--- config.mk ---
export PLATFORM = asap7
export DESIGN_NAME = load_store_unit
export DESIGN_NICKNAME = d
export VERILOG_FILES = /design/src/rtl/load_store_unit.sv
export SDC_FILE = /design/constraint.sdc
export NUM_CORES = 1
export LEC_CHECK = 0
export ABC_AREA = 1
export BUFFER_PORTS_ARGS = -buffer_cell BUFx2_ASAP7_75t_R
export CORE_ASPECT_RATIO = 1.25
export CORE_UTILIZATION = 59
export CORNER = TC
export DETAILED_ROUTE_END_ITERATION = 7
export HOLD_SLACK_MARGIN = 8.0
export PLACE_DENSITY_LB_ADDON = 0.05
export SLEW_MARGIN = 20
export SYNTH_ARGS = -nofsm -noshare
export SYNTH_HDL_FRONTEND = slang
export SYNTH_SLANG_ARGS = --single-unit
--- constraint.sdc ---
# times in ps, capacitances in fF
create_clock -name clk -period 470 [get_ports clk]
set_clock_uncertainty 5 [all_clocks]
set_input_delay 23.5 -clock clk [delete_from_list [all_inputs] [get_ports clk]]
set_output_delay 23.5 -clock clk [all_outputs]
set_load 1 [all_outputs]
--- src/rtl/load_store_unit.sv ---
// Load/store unit: turns one sized, possibly signed memory request into a single
// aligned memory-port access and returns an extended result or an error code.
module load_store_unit #(
  parameter int DATA_W      = 32,
  parameter int ADDR_W      = 32,
  parameter int ENDIAN_SWAP = 1,
  parameter int TIMEOUT     = 1024
) (
  input  logic                clk,
  input  logic                rstn,
  input  logic                req_valid,
  output logic                req_ready,
  input  logic                req_store,
  input  logic [1:0]          req_size,
  input  logic                req_unsigned,
  input  logic [ADDR_W-1:0]   req_addr,
  input  logic [DATA_W-1:0]   req_wdata,
  output logic                resp_valid,
  input  logic                resp_ready,
  output logic [DATA_W-1:0]   resp_data,
  output logic [1:0]          resp_err,
  output logic                mem_en,
  output logic [ADDR_W-1:0]   mem_addr,
  output logic [DATA_W/8-1:0] mem_we,
  output logic [DATA_W-1:0]   mem_wdata,
  input  logic [DATA_W-1:0]   mem_rdata,
  input  logic                mem_done
);

  localparam int BYTES = DATA_W / 8;
  localparam int OFF_W = $clog2(BYTES);
  localparam int CNT_W = $clog2(TIMEOUT + 1);

  typedef enum logic [1:0] {IDLE, ISSUE, WAIT, RESP} state_t;

  state_t              state, state_nxt;
  logic                store_q, uns_q;
  logic [1:0]          size_q, err_q, req_err;
  logic [ADDR_W-1:0]   addr_q;
  logic [DATA_W-1:0]   wdata_q, rdata_q;
  logic [CNT_W-1:0]    cnt;
  logic [OFF_W-1:0]    off;
  logic [2:0]          align_mask;
  logic                accept, timeout_hit, sign_bit;
  logic [BYTES-1:0]    size_mask, we_raw;
  logic [DATA_W-1:0]   wdata_raw, rdata_sw, field, load_result;

  function automatic logic [DATA_W-1:0] byte_rev(input logic [DATA_W-1:0] d);
    logic [DATA_W-1:0] r;
    r = '0;
    for (int i = 0; i < BYTES; i++) r[8*i +: 8] = d[8*(BYTES-1-i) +: 8];
    return r;
  endfunction

  function automatic logic [BYTES-1:0] bit_rev(input logic [BYTES-1:0] d);
    logic [BYTES-1:0] r;
    r = '0;
    for (int i = 0; i < BYTES; i++) r[i] = d[BYTES-1-i];
    return r;
  endfunction

  assign accept      = req_valid && (state == IDLE);
  assign off         = addr_q[OFF_W-1:0];
  assign timeout_hit = (state == WAIT) && !mem_done && (cnt == CNT_W'(TIMEOUT));

  // Illegal size outranks misalignment.
  always_comb begin
    align_mask = 3'b111;
    case (req_size)
      2'd0:    align_mask = 3'b000;
      2'd1:    align_mask = 3'b001;
      2'd2:    align_mask = 3'b011;
      default: align_mask = 3'b111;
    endcase
    if (req_size == 2'd3 && DATA_W == 32) req_err = 2'd3;
    else if (|(req_addr[2:0] & align_mask)) req_err = 2'd1;
    else req_err = 2'd0;
  end

  always_comb begin
    size_mask = '0;
    for (int i = 0; i < BYTES; i++) size_mask[i] = (i < (1 << size_q));
    we_raw    = store_q ? (size_mask << off) : '0;
    wdata_raw = wdata_q << {off, 3'b000};
  end

  // Lane-select after the optional swap, then sign or zero extend.
  always_comb begin
    rdata_sw = (ENDIAN_SWAP != 0) ? byte_rev(mem_rdata) : mem_rdata;
    field    = rdata_sw >> {off, 3'b000};
    case (size_q)
      2'd0:    sign_bit = field[7];
      2'd1:    sign_bit = field[15];
      2'd2:    sign_bit = field[31];
      default: sign_bit = field[DATA_W-1];
    endcase
    load_result = '0;
    for (int i = 0; i < DATA_W; i++)
      load_result[i] = (i < (8 << size_q)) ? field[i] : (sign_bit & ~uns_q);
  end

  always_ff @(posedge clk) begin
    if (!rstn) state <= IDLE;
    else       state <= state_nxt;
  end

  always_comb begin
    state_nxt = state;
    case (state)
      IDLE:    if (accept) state_nxt = (req_err == 2'd0) ? ISSUE : RESP;
      ISSUE:   state_nxt = WAIT;
      WAIT:    if (mem_done || timeout_hit) state_nxt = RESP;
      RESP:    if (resp_ready) state_nxt = IDLE;
      default: state_nxt = IDLE;
    endcase
  end

  always_ff @(posedge clk) begin
    if (!rstn) begin
      store_q <= 1'b0;
      uns_q   <= 1'b0;
      size_q  <= '0;
      addr_q  <= '0;
      wdata_q <= '0;
      rdata_q <= '0;
      err_q   <= '0;
      cnt     <= '0;
    end else begin
      case (state)
        IDLE: begin
          cnt <= '0;
          if (accept) begin
            store_q <= req_store;
            uns_q   <= req_unsigned;
            size_q  <= req_size;
            addr_q  <= req_addr;
            wdata_q <= req_wdata;
            rdata_q <= '0;
            err_q   <= req_err;
          end
        end
        ISSUE: cnt <= CNT_W'(1);
        WAIT: begin
          if (mem_done) begin
            err_q   <= 2'd0;
            rdata_q <= store_q ? '0 : load_result;
          end else if (timeout_hit) begin
            err_q <= 2'd2;
          end else begin
            cnt <= cnt + CNT_W'(1);
          end
        end
        default: ;
      endcase
    end
  end

  always_comb begin
    req_ready  = 1'b0;
    resp_valid = 1'b0;
    resp_data  = '0;
    resp_err   = '0;
    mem_en     = 1'b0;
    mem_addr   = '0;
    mem_we     = '0;
    mem_wdata  = '0;
    if (rstn) begin
      case (state)
        IDLE:  req_ready = 1'b1;
        ISSUE: begin
          mem_en    = 1'b1;
          mem_addr  = {addr_q[ADDR_W-1:OFF_W], {OFF_W{1'b0}}};
          mem_we    = (ENDIAN_SWAP != 0) ? bit_rev(we_raw) : we_raw;
          mem_wdata = (ENDIAN_SWAP != 0) ? byte_rev(wdata_raw) : wdata_raw;
        end
        RESP: begin
          resp_valid = 1'b1;
          resp_data  = rdata_q;
          resp_err   = err_q;
        end
        default: ;
      endcase
    end
  end

endmodule

# After elaboration in Yosys (flattened, before gate mapping)
# Cells that the tools add are included.
# classes
bitwise	3
n_eq_ne	15
shifts	5
n_reduce_logical	17
mux	69
n_lt_le_gt_ge	36
n_addsub	1
# op_table
op	count
6-bit by 32-bit < comparator with 1-bit output (first input constant)	16
32-bit two-way mux	9
5-bit by 32-bit < comparator with 1-bit output (first input constant)	8
3-bit by 32-bit < comparator with 1-bit output (first input constant)	4
4-bit by 32-bit < comparator with 1-bit output (first input constant)	4
1-bit by 32-bit < comparator with 1-bit output (first input constant)	2
2-bit by 32-bit < comparator with 1-bit output (first input constant)	2
32-bit one-hot mux with 2 select lines	1
1-bit two-way mux	39
11-bit one-hot mux with 3 select lines	1
1-bit by 2-bit left shift with 32-bit output (first input constant)	1
32-bit by 5-bit left shift with 32-bit output	1
4-bit by 2-bit left shift with 32-bit output (first input constant)	1
32-bit by 5-bit >> shifter with 32-bit output	1
11-bit two-way mux	2
2-bit two-way mux	10
4-bit two-way mux	3
3-bit AND reduction	4
11-bit by 1-bit adder with 11-bit output (second input constant)	1
11-bit == test (second input constant)	1
2-bit != test (second input constant)	5
3-bit one-hot mux with 3 select lines	1
2-bit == test (second input constant)	4
2-bit zero test	4
17 further kinds	21
# word_totals
inputBits	105
register_bits	115

# Longest topological paths before layout
# Gate-level depths: netlist of run 1.
# logic_depth
ltp_word	10
ltp_mapped	11
depth_no_buf	9

# Worst setup path after synthesis of run 1
# OpenSTA, ideal clock, no wires.
# synth_timing
path_kind	register to register
from	reg state[0]
to	reg cnt[0]
setup_time_ps	21.4
path_stages_with_launch	9
setup_slack_ps	179.1
synth_period_minus_slack_ps	290.9
arrival_time_ps	264.5
path_cell_list	DFFHQNx1 -> INVx1 -> BUFx2 -> NOR2x1 -> OAI21x1 -> NAND2x1 -> INVx1 -> AO21x1 -> AOI21x1
# synth_between
elab_chain_cells	5
elab_cells_between_ends	10
cone_classes	eq/ne: 4; mux: 1; reduce/logical: 5
# synth_rtl
item	line_no	source
start: declaration	36	state_t state, state_nxt;
start signal: assignment	104	else state <= state_nxt;
2-bit == test	64, 129	
1-bit logical AND (2 in series)	64	assign timeout_hit = (state == WAIT) && !mem_done && (cnt == CNT_W'(TIMEOUT));
2-bit != test (no source line)	-	
3-bit AND reduction (no source line)	-	
end signal: assignment	150	cnt <= cnt + CNT_W'(1);
end: declaration	41	logic [CNT_W-1:0] cnt;
# Parallel ways exist; a longest one is shown, timed or not.
# A chain may end at the register's enable or synchronous reset.

# Worst setup path in the final report of run 1
# layout_timing
from	reg addr_q[1]
to	out mem_wdata[15]
# layout_between
elab_chain_cells	3
# layout_rtl
item	line_no	source
start: declaration	39	logic [ADDR_W-1:0] addr_q;
start signal: assignment	136	addr_q <= req_addr;
32-bit by 5-bit left shift with 32-bit output	84	wdata_raw = wdata_q << {off, 3'b000};
32-bit two-way mux	168	case (state)
32-bit two-way mux	167	if (rstn) begin
end: declaration	25	output logic [DATA_W-1:0] mem_wdata,
# No other way between the ends.

==> impl_results.md, run 1 <==
* Run status: complete, no violations
* Yosys cell types at 31
* Internal power component at 927 µW
* Required time at the endpoint of the critical path at 442 ps
* Dominant combinational cell family by area after synthesis: compound AO/OA/AOI/OAI gates
* Net count of the finished layout at 1496
* Share of the clock period used by the worst path at 96.6%
* Crit path max-delay family: buffers and inverters
* Residual DRC at 0
* Crit-path max FO at 32
* Areal power density over the cells at 10300 mW/mm²
* Endpoint arrival time on the critical path at 425 ps
* Final setup fails at 0
* Hold Slack at 5.79 ps
* Routability congestion estimate from global placement at 0.572
* Via count at 10500
* WL per Instance at 2.16 µm
* Row count at 54
* Maximum buffer depth of the clock tree at 2
* Worst hold start: mem_rdata[3]
* Largest net degree at the start of global routing at 74
* CTS tree: done
* H-tree depth reported by CTS at 4
* Reported net switching power at 571 µW
* Antenna viol nets, final at 0
* Synthesis warning total at 1
* Clock tree root buffer cell: BUFx4_ASAP7_75t_R
* TritonCTS Sinks at 115
* Transition time at the pin with the least slew margin at 223 ps
* Clock latency on the worst-skew pair at 88 ps
* Number of global-route vias before repair at 9328
* Setup repair after global routing missed its margin: false
* Hold-critical path depth at 7
* Fraction of synthesized cell area in xor and xnor cells at 0%
* Inserted Clock Buffers at 17
* Initial Util at 59.7%
* Cells after Synth at 892
* Reg-to-reg setup timing slack at 76 ps
* Count of state elements after synthesis at 115
* HP Class: in -> reg
* Starting DRC count in detailed routing at 232
* Post-synthesis instance area at 102 µm²
* Max-capacitance violation count at 0
* Worst IR drop on VDD at 4160 µV
* Highest-count cells in the layout ignoring fill and taps: BUFx2_ASAP7_75t_R, OA21x2_ASAP7_75t_R, INVx1_ASAP7_75t_R
* Normalized max-slew margin at 30.3%
* Global route total overflow at 0
* Critical Setup Path Class: reg -> out
* Die extent in x at 13.8 µm
* Minimum clock period after layout at 454 ps
* Die H at 16.7 µm
* Critical path launch point type: flip-flop
* Synth-to-layout area growth at 42.7%
* Routed wire length at 3260 µm
* Global-route wire length before repair at 4520 µm
* Core Footprint at 171 µm²
* Power share of the sequential group at 29.5%
* Commonest non-fill, non-tap cell in the layout: BUFx2_ASAP7_75t_R
* Area fraction in and, or, nand and nor cells after synthesis at 23.6%
* Average size of a mapped cell at 0.114 µm²
* Achievable clock frequency at 2200 MHz
* Die Area at 230 µm²
* Sum of negative setup slack at 0 ps
* Pre-antenna DRT Iters at 4
* Ratio of cells with drive above 1 in the final layout at 57.7%
* Share of synthesized cell area in full adder, half adder and majority cells at 0%
* Worst flop-to-flop path startpoint: addr_q[0]
* Leak Pwr at 0.142 µW
* Maximum single-stage delay on the critical path at 93 ps
* Worst Setup End Kind: output port
* Half-perimeter wire length after detailed placement at 1710 µm
* Resized Gates After CTS at 0
* Part of the total power dissipated in combinational logic at 46.7%
* Synthesized-area fraction occupied by ao, oa, aoi and oai cells at 32.2%
* Worst reg-to-reg path cell count at 9
* R2r endpoint: rdata_q[14]
* Slowest CP cell: DFFHQNx1_ASAP7_75t_R
* Worst Hold Path EP: rdata_q[27]
* Ports placed on the boundary at 210
* GRT Total Usage at 15.1%
* Cells along the critical path: BUFx3 -> AND2x2 -> INVx1 -> OA211x2 -> BUFx2
* Post-synthesis sequential area ratio at 32.9%
* Clock-pin slew on the worst setup and hold paths at 15 ps
* Switching portion of total power at 38.1%
* Hold violation count in the final report at 0
* Total of buffers placed on input and output ports at 207
* Diode count at 0
* Number of pins exceeding their max-slew limit in the final report at 0
* WP buf/inv at 3
* Clock share of power at 23.7%
* Via density per instance at 6.94
per-layer routing:
layer / up-vias / routed length (µm) / share of wire, % / global-route usage [%]
M5: 2 / 226 / 6.9 / 5.81
M2: 5343 / 942 / 29 / 29.5
M3: 993 / 1700 / 52 / 33.4
M6: 0 / 0 / 0 / 0
M7: - / 0 / 0 / 0
M1: 3912 / - / - / -
M4: 247 / 389 / 12 / 4.55
Yosys cell counts:
cell	instances	area share, %
INVx1_ASAP7_75t_R	129	5.5
BUFx2_ASAP7_75t_R	61	4.4
AOI22x1_ASAP7_75t_R	4	0.57
NAND3x1_ASAP7_75t_R	3	0.47
OAI21x1_ASAP7_75t_R	25	2.9
AND2x2_ASAP7_75t_R	68	5.8
AO22x1_ASAP7_75t_R	11	1.4
BUFx6f_ASAP7_75t_R	3	0.43
OR4x1_ASAP7_75t_R	1	0.10
AND3x1_ASAP7_75t_R	68	5.8
TIELOx1_ASAP7_75t_R	1	0.043
BUFx12f_ASAP7_75t_R	1	0.26
OA211x2_ASAP7_75t_R	6	0.69
NOR2x1_ASAP7_75t_R	29	2.5
INVx8_ASAP7_75t_R	1	0.14
AOI221x1_ASAP7_75t_R	7	1.4
BUFx3_ASAP7_75t_R	4	0.34
DFFHQNx1_ASAP7_75t_R	115	33
INVx3_ASAP7_75t_R	1	0.071
INVx2_ASAP7_75t_R	2	0.11
OA21x2_ASAP7_75t_R	144	14
AOI211x1_ASAP7_75t_R	1	0.17
NAND2x2_ASAP7_75t_R	2	0.29
OR3x1_ASAP7_75t_R	10	0.86
AOI21x1_ASAP7_75t_R	50	5.7
NOR2x2_ASAP7_75t_R	1	0.14
OR2x2_ASAP7_75t_R	2	0.17
AO21x1_ASAP7_75t_R	52	4.5
AO221x1_ASAP7_75t_R	4	0.57
NAND2x1_ASAP7_75t_R	85	7.3
NOR3x1_ASAP7_75t_R	1	0.16
final cells by class:
cell class	count	area, µm²
tie cells	2	0.0875
repair buffers	548	40.2
clock buffers	21	4.42
well taps	108	3.15
clock inverters	11	1.27
fillers	645	25.2
multi-input cells	574	57.0
inverters	133	6.01
flip-flops and latches	115	33.5
worst min-delay path, stage by stage:
cell	delay, ps
BUFx2_ASAP7_75t_R	15
BUFx2_ASAP7_75t_R	20
INVx1_ASAP7_75t_R	8
OR3x1_ASAP7_75t_R	16
OAI21x1_ASAP7_75t_R	8
NAND2x1_ASAP7_75t_R	11
AOI21x1_ASAP7_75t_R	9
power groups by stage:
stage          registers (µW)  clock network (µW)  logic (µW)
6_report                  443                 355         701
5_1_grt                   445                 364         725
4_1_cts                   438                 353         655
3_5_place_dp              447                   0         575
3_3_place_gp              447                   0         574
2_1_floorplan             438                   0         532
flip-flops by register name, summed over array words and instances (netlist names):
register and flops:
addr_q 32, rdata_q 32, wdata_q 32, cnt 11, err_q 2, size_q 2
state 2, store_q 1, uns_q 1
how the worst max path moves through the flow:
stage | from | to | slack [ps] | depth (start not counted)
after floorplan | state[0] | cnt[0] | 179 | 8
after global placement | addr_q[0] | rdata_q[10] | 95 | 9
after detailed placement | addr_q[0] | rdata_q[8] | 91 | 9
after CTS | addr_q[1] | mem_we[1] | 24 | 5
after global routing | addr_q[1] | mem_wdata[15] | 4 | 5
final | addr_q[1] | mem_wdata[15] | 16 | 5
metrics by stage:
stage	area [µm²]	util [%]	power [µW]	worst slack [ps]	cells
CTS	139	81.6	1450	24.2	1426
global route	146	85.2	1530	3.81	1512
finish	146	85.2	1500	16.0	1512
detailed placement	116	68.0	1020	91.1	1153
global placement	116	68.0	1020	94.7	1153
floorplan	102	-	971	179	893
what timing repair did:
action                                 4_1_cts  5_1_grt
hold buffers                               241       86
setup buffers                                0        0
endpoints found under the hold margin      101       78
kinds of logic (layout without fill, tap and decap cells):
family                 after synthesis  in the layout
AOI/OAI and AO/OA                  304            304
buffers and inverters              202            713
DFF                                115            115
other                                1              2
and+or+nand+nor                    270            270
(Power assumes the default switching activity.)
==> run 2, diff against run 1 <==
--- a/config.mk
+++ b/config.mk
@@ -13,6 +13,7 @@
 export DETAILED_ROUTE_END_ITERATION = 7
 export HOLD_SLACK_MARGIN = 8.0
 export PLACE_DENSITY_LB_ADDON = 0.05
+export REMOVE_ABC_BUFFERS = 1
 export SLEW_MARGIN = 20
 export SYNTH_ARGS = -nofsm -noshare
 export SYNTH_HDL_FRONTEND = slang
==> constraint.sdc (replaced) <==
# times in ps, capacitances in fF
create_clock -name clk -period 573 [get_ports clk]
set_clock_uncertainty 5 [all_clocks]
set_input_delay 28.65 -clock clk [delete_from_list [all_inputs] [get_ports clk]]
set_output_delay 28.65 -clock clk [all_outputs]
set_load 1 [all_outputs]
==> run 2 against run 1 <==
Routed wire length is 16% lower. Clock power is 7.6% lower. Cell count is 4.9% lower. Critical endpoint is now mem_wdata[12]. Largest cell class unchanged. Largest power group unchanged.
==> impl_results.md, run 2 (synthesis results as in run 1) <==
* Row count at 54 (unchanged)
* Routed wire length at 2750 µm (-16%)
* Critical path launch point type: flip-flop
* Achievable clock frequency at 2050 MHz
* Maximum single-stage delay on the critical path at 68 ps (-24 ps)
* Share of the clock period used by the worst path at 85.1%
* Switching portion of total power at 36.1% (-2.0 points)
* Die Area at 230 µm² (unchanged)
* Residual DRC at 0 (unchanged)
* Clock tree root buffer cell: BUFx4_ASAP7_75t_R
* Leak Pwr at 0.139 µW (-2.5%)
* HP Class: in -> reg
* H-tree depth reported by CTS at 4 (unchanged)
* Global-route wire length before repair at 4390 µm (-2.9%)
* Most heavily used metal layer in global routing: M3
* Ratio of cells with drive above 1 in the final layout at 55.3% (-2.4 points)
* Critical Setup Path Class: reg -> out
* Endpoint arrival time on the critical path at 454 ps (+29 ps)
* Required time at the endpoint of the critical path at 539 ps (+98 ps)
* Most repeated library cell on the critical path: BUFx3_ASAP7_75t_R
* Max-capacitance violation count at 0 (unchanged)
* Internal power component at 794 µW (-14%)
* Worst Hold Path EP: rdata_q[8]
* Starting DRC count in detailed routing at 188 (-19%)
* Via density per instance at 6.62 (-4.6%)
* Total Power Consumption at 1240 µW (-17%)
* Via count at 9524 (-9.3%)
* GRT Total Usage at 14.6% (-0.51 points)
* Clock latency on the worst-skew pair at 83 ps (-5 ps)
* Clock-pin slew on the worst setup and hold paths at 15 ps (about the same)
* Worst IR drop on VDD at 3060 µV (-26%)
* Global route total overflow at 0 (unchanged)
* Part of the total power dissipated in combinational logic at 44.2% (-2.5 points)
* Highest-count cells in the layout ignoring fill and taps: BUFx2_ASAP7_75t_R, OA21x2_ASAP7_75t_R, INVx1_ASAP7_75t_R
* Diode count at 0 (unchanged)
* Worst Setup End Kind: output port
* M4 routed WL at 332 µm (-15%)
* Ports placed on the boundary at 210 (unchanged)
* Maximum buffer depth of the clock tree at 2 (unchanged)
* Reg-to-reg setup timing slack at 110 ps (+34 ps)
* Die H at 16.7 µm (unchanged)
* Inserted Clock Buffers at 17 (unchanged)
* Hold violation count in the final report at 0 (unchanged)
* Crit-path max FO at 46 (+44%)
* Post-CTS Setup Repair Bufs at 0 (unchanged)
* M3 Track Usage GR at 31.5% (-1.9 points)
* Clock share of power at 26.4% (+2.7 points)
* M2 GRT Util at 28.9% (-0.58 points)
* Number of global-route vias before repair at 9152 (-1.9%)
* Final core area utilization at 82.6% (-2.6 points)
* Normalized max-slew margin at 37.3% (+7.1 points)
* Number of inserted filler cells in the final layout at 750 (+16%)
* Antenna viol nets, final at 0 (unchanged)
* Net count of the finished layout at 1422 (-4.9%)
* Worst hold start: mem_rdata[8]
* Routability congestion estimate from global placement at 0.551 (-3.7%)
* Slowest CP cell: OA211x2_ASAP7_75t_R
* Crit path max-delay family: buffers and inverters
* Minimum clock period after layout at 488 ps
* Hold-critical path depth at 6 (-1)
* Core Footprint at 171 µm² (unchanged)
* Total of buffers placed on input and output ports at 207 (unchanged)
* TritonCTS Sinks at 115 (unchanged)
* Areal power density over the cells at 8800 mW/mm² (-14%)
* WL M2 at 885 µm (-6.1%)
* Transition time at the pin with the least slew margin at 201 ps (-22.6 ps)
* Power share of the sequential group at 29.4% (about the same)
* M4 Usage GRT at 6.05% (+1.5 points)
* M3 WL at 1420 µm (-17%)
* Commonest non-fill, non-tap cell in the layout: BUFx2_ASAP7_75t_R
* Setup crit start: state[0]
* WP buf/inv at 4 (+1)
* Half-perimeter wire length after detailed placement at 1610 µm (-6.1%)
* Final setup fails at 0 (unchanged)
* Pre-antenna DRT Iters at 3 (-1)
* Largest net degree at the start of global routing at 74 (unchanged)
* Worst reg-to-reg path cell count at 9 (unchanged)
* Die extent in x at 13.8 µm (unchanged)
* R2r endpoint: rdata_q[8]
* Reported net switching power at 449 µW (-21%)
* Number of pins exceeding their max-slew limit in the final report at 0 (unchanged)
* Hold Slack at 8.30 ps (+2.51 ps)
* Setup repair after global routing missed its margin: false
* WL per Instance at 1.91 µm (-11%)
* Regs by FF count: addr_q x32, rdata_q x32, wdata_q x32
* Synth-to-layout area growth at 38.3%
* Cells along the critical path: INVx1 -> BUFx3 -> NAND2x1 -> NOR2x1 -> BUFx3 -> OA211x2 -> BUFx2
* CTS tree: done
* Worst flop-to-flop path startpoint: addr_q[0]
* Initial Util at 59.7% (unchanged)
* Run status: complete, no violations
==> run 2: cell types whose count changed in the layout (fill, tap and decap cells not counted) <==
cell                change
BUFx2_ASAP7_75t_R      -72
BUFx10_ASAP7_75t_R      -2
BUFx24_ASAP7_75t_R      +3
BUFx3_ASAP7_75t_R       -4
BUFx6f_ASAP7_75t_R      +2
BUFx4f_ASAP7_75t_R      +1
INVx6_ASAP7_75t_R       -1
INVx3_ASAP7_75t_R       -1
==> run 2: how the worst max path moves through the flow <==
stage                     to  slack [ps]  depth (start not counted)
2_1_floorplan    rdata_q[15]        -288                          8
3_3_place_gp     rdata_q[11]         125                          9
3_5_place_dp      rdata_q[8]         120                          9
4_1_cts        mem_wdata[14]          92                          7
5_1_grt        mem_wdata[12]          67                          7
6_report       mem_wdata[12]          85                          7
==> run 2: worst min-delay path, cell delays in order <==
cell and delay (ps):
BUFx2_ASAP7_75t_R 17, AOI221x1_ASAP7_75t_R 12, BUFx2_ASAP7_75t_R 18, AOI21x1_ASAP7_75t_R 9, NAND2x1_ASAP7_75t_R 13, AOI21x1_ASAP7_75t_R 10
==> run 2: cell type report <==
| class | instances | area [µm²] | area share (%) |
|---|---|---|---|
| Multi-Input combinational cell | 574 | 57.0 | 40.4 |
| Inverter | 133 | 6.01 | 4.26 |
| Clock inverter | 9 | 1.08 | 0.764 |
| Sequential cell | 115 | 33.5 | 23.8 |
| Tie cell | 2 | 0.0875 | 0.0620 |
| Clock buffer | 23 | 5.44 | 3.85 |
| Tap cell | 108 | 3.15 | 2.23 |
| Timing Repair Buffer | 474 | 34.8 | 24.7 |
==> run 2: through the flow <==
| step | worst slack (ps) | cells | TNS [ps] | cell area [µm²] |
|---|---|---|---|---|
| 6_report | 85.3 | 1438 | 0 | 141 |
| 3_5_place_dp | 120 | 1151 | 0 | 116 |
| 2_1_floorplan | -288 | 824 | -9879 | 96.6 |
| 5_1_grt | 66.7 | 1438 | 0 | 141 |
| 4_1_cts | 91.5 | 1420 | 0 | 140 |
| 3_3_place_gp | 125 | 1149 | 0 | 116 |
==> run 2: routing by layer <==
metal	vias up	part of all wire [%]
M7	-	0
M6	0	0
M5	0	4.1
M4	136	12
M3	683	52
M2	4941	32
M1	3764	-
==> run 2: timing repair <==
action / in CTS / in global routing
hold buffers: 237 / 18
gates resized for setup: 0 / 0
endpoints found under the hold margin: 101 / 21
==> run 2: power by group through the flow <==
| stage | Sequential, µW | Clock (µW) | Combinational, µW |
|---|---|---|---|
| finish | 365 | 328 | 549 |
| floorplan | 372 | 0 | 387 |
| global route | 368 | 335 | 572 |
| CTS | 364 | 327 | 533 |
| global placement | 371 | 0 | 462 |
| detailed placement | 372 | 0 | 466 |
==> run 3, diff against run 2 <==
--- a/config.mk
+++ b/config.mk
@@ -8,12 +8,14 @@
 export ABC_AREA = 1
 export BUFFER_PORTS_ARGS = -buffer_cell BUFx2_ASAP7_75t_R
 export CORE_ASPECT_RATIO = 1.25
+export CORE_MARGIN = 0.5
 export CORE_UTILIZATION = 59
 export CORNER = TC
 export DETAILED_ROUTE_END_ITERATION = 7
 export HOLD_SLACK_MARGIN = 8.0
 export PLACE_DENSITY_LB_ADDON = 0.05
 export REMOVE_ABC_BUFFERS = 1
+export SETUP_SLACK_MARGIN = 10.0
 export SLEW_MARGIN = 20
 export SYNTH_ARGS = -nofsm -noshare
 export SYNTH_HDL_FRONTEND = slang
==> constraint.sdc (replaced) <==
# times in ps, capacitances in fF
create_clock -name clk -period 573 [get_ports clk]
set_clock_uncertainty 5 [all_clocks]
set_input_delay 143.25 -clock clk [delete_from_list [all_inputs] [get_ports clk]]
set_output_delay 143.25 -clock clk [all_outputs]
set_load 1 [all_outputs]
==> run 3 against run 2 <==
Core utilization shrank 11 points. Sequential share of layout area grew 3.6 points. Register-to-register slack got worse by 3 ps. Routed wire length is 21% lower. Flip-flop and latch count unchanged. Clock power fell by 3%.
==> impl_results.md, run 3 (synthesis results as in run 1) <==
* Clock tree root buffer cell: BUFx4_ASAP7_75t_R
* M4 Usage GRT at 5.63% (-0.43 points)
* Highest-count cells in the layout ignoring fill and taps: BUFx2_ASAP7_75t_R, OA21x2_ASAP7_75t_R, INVx1_ASAP7_75t_R
* HP Class: reg -> reg
* Die Area at 200 µm² (-13%)
* Regs by FF count: addr_q x32, rdata_q x32, wdata_q x32
* M3 Track Usage GR at 26.2% (-5.3 points)
* Worst Hold Path EP: cnt[1]
* Net count of the finished layout at 1168 (-18%)
* Worst flop-to-flop path startpoint: addr_q[0]
* Run status: complete, no violations
* Starting DRC count in detailed routing at 137 (-27%)
* M2 GRT Util at 29.5% (+0.55 points)
* Pre-antenna DRT Iters at 4 (+1)
* Antenna viol nets, final at 0 (unchanged)
* Clock-pin slew on the worst setup and hold paths at 15 ps (about the same)
* Number of global-route vias before repair at 7635 (-17%)
* Routability congestion estimate from global placement at 0.572 (+3.8%)
* Hold-critical path depth at 1 (-5)
* Areal power density over the cells at 9410 mW/mm² (+6.9%)
* Via density per instance at 6.80 (+2.7%)
* Endpoint arrival time on the critical path at 386 ps (-68 ps)
* CTS tree: done
* Global route total overflow at 0 (unchanged)
* Total placed instance area at 116 µm² (about the same)
* Worst reg-to-reg path cell count at 9 (unchanged)
* GRT Total Usage at 13.4% (-1.2 points)
* Core Footprint at 171 µm² (unchanged)
* Minimum clock period after layout at 534 ps (+46.5 ps)
* Worst IR drop on VDD at 3330 µV (+8.6%)
* Total of buffers placed on input and output ports at 207 (unchanged)
* Transition time at the pin with the least slew margin at 208 ps (+7.23 ps)
* Post-route design area at 123 µm² (-13%)
* Routed wire length at 2170 µm (-21%)
* Row count at 54 (unchanged)
* H-tree depth reported by CTS at 4 (unchanged)
* Diode count at 0 (unchanged)
* Most heavily used metal layer in global routing: M2
* Maximum buffer depth of the clock tree at 2 (unchanged)
* WL per Instance at 1.83 µm (-4.3%)
* Worst Setup End Kind: output port
* Commonest non-fill, non-tap cell in the layout: BUFx2_ASAP7_75t_R
* Ports placed on the boundary at 210 (unchanged)
* Number of inserted filler cells in the final layout at 992 (+32%)
* Normalized max-slew margin at 35.1% (-2.3 points)
* Global-route wire length before repair at 3490 µm (-21%)
* Post-CTS Setup Repair Bufs at 0 (unchanged)
* Inserted Clock Buffers at 17 (unchanged)
* Total Power Consumption at 1150 µW (-7.2%)
* R2r endpoint: rdata_q[14]
* Number of pins exceeding their max-slew limit in the final report at 0 (unchanged)
* Half-perimeter wire length after detailed placement at 1490 µm (-7.6%)
* Max-capacitance violation count at 0 (unchanged)
* Final setup fails at 0 (unchanged)
* TritonCTS Sinks at 115 (unchanged)
* Final core area utilization at 71.8% (-11 points)
* Critical Setup Path Class: reg -> out
* Ratio of cells with drive above 1 in the final layout at 44.8% (-11 points)
* Leak Pwr at 0.119 µW (-14%)
* Worst hold start: cnt[1]
* Hold violation count in the final report at 0 (unchanged)
* Initial Util at 59.7% (unchanged)
* Required time at the endpoint of the critical path at 425 ps (-115 ps)
* Share of the clock period used by the worst path at 93.2% (+8.1 points)
* Die extent in x at 12.8 µm (-7.3%)
* Achievable clock frequency at 1870 MHz (-8.7%)
* Critical path launch point type: flip-flop
* Setup repair after global routing missed its margin: false
* Crit-path max FO at 28 (-39%)
* Reg-to-reg setup timing slack at 107 ps (-3 ps)
* Clock latency on the worst-skew pair at 83 ps (about the same)
* Synth-to-layout area growth at 20.1%
* Hold bufs inserted after CTS at 0 (-100%)
* Die H at 15.7 µm (-6.0%)
* Largest net degree at the start of global routing at 74 (unchanged)
* Via count at 8055 (-15%)
* Residual DRC at 0 (unchanged)
* Hold Slack at 54.2 ps (+45.9 ps)
run 3: per-stage QoR:
stage	cells	setup TNS, ps	worst slack, ps
6_report	1184	0	38.8
5_1_grt	1184	0	24.8
4_1_cts	1184	0	23.4
3_5_place_dp	1152	0	91.4
3_3_place_gp	1152	0	94.5
2_1_floorplan	824	-32138	-345
run 3: critical path, cell delays in order, from the launching register on:
cell and delay (ps):
DFFHQNx1_ASAP7_75t_R 73, INVx8_ASAP7_75t_R 30, NOR2x1_ASAP7_75t_R 51, BUFx3_ASAP7_75t_R 47, AO22x1_ASAP7_75t_R 35, AO21x1_ASAP7_75t_R 22
AND2x2_ASAP7_75t_R 19, BUFx2_ASAP7_75t_R 19
run 3: worst max path at each step:
stage | from | endpoint | depth (start not counted)
floorplan | req_valid | rdata_q[15] | 8
global placement | rstn | mem_we[1] | 7
finish | addr_q[1] | mem_wdata[5] | 7
detailed placement | rstn | mem_we[1] | 7
global route | addr_q[1] | mem_wdata[0] | 7
CTS | addr_q[1] | mem_wdata[14] | 5
run 3: timing repair:
action / 4_1_cts / 5_1_grt
gates resized for setup: 0 / 1
setup endpoints to repair: 0 / 2
endpoints found under the hold margin: 0 / 0
run 3: final cells by class:
type	count	area (µm²)	share of cell area, %
well taps	108	3.15	2.57
inverters	133	6.01	4.90
flip-flops and latches	115	33.5	27.4
tie cells	2	0.0875	0.0714
repair buffers	220	16.3	13.3
multi-input cells	574	57.1	46.6
clock inverters	9	1.09	0.892
clock buffers	23	5.29	4.32
run 3: power breakdown:
| group | internal, µW | switching [µW] | leakage, µW | total, µW |
|---|---|---|---|---|
| clock | 205 | 114 | 0.00919 | 319 |
| combinational | 197 | 278 | 0.0839 | 476 |
| sequential | 333 | 26.5 | 0.0257 | 359 |
run 3: metal layers:
metal	routed length (µm)	share of wire, %	up-vias
M5	93	4.3	0
M3	1040	48	521
M6	0	0	0
M1	-	-	3256
M2	785	36	4149
M7	0	0	-
M4	250	12	129
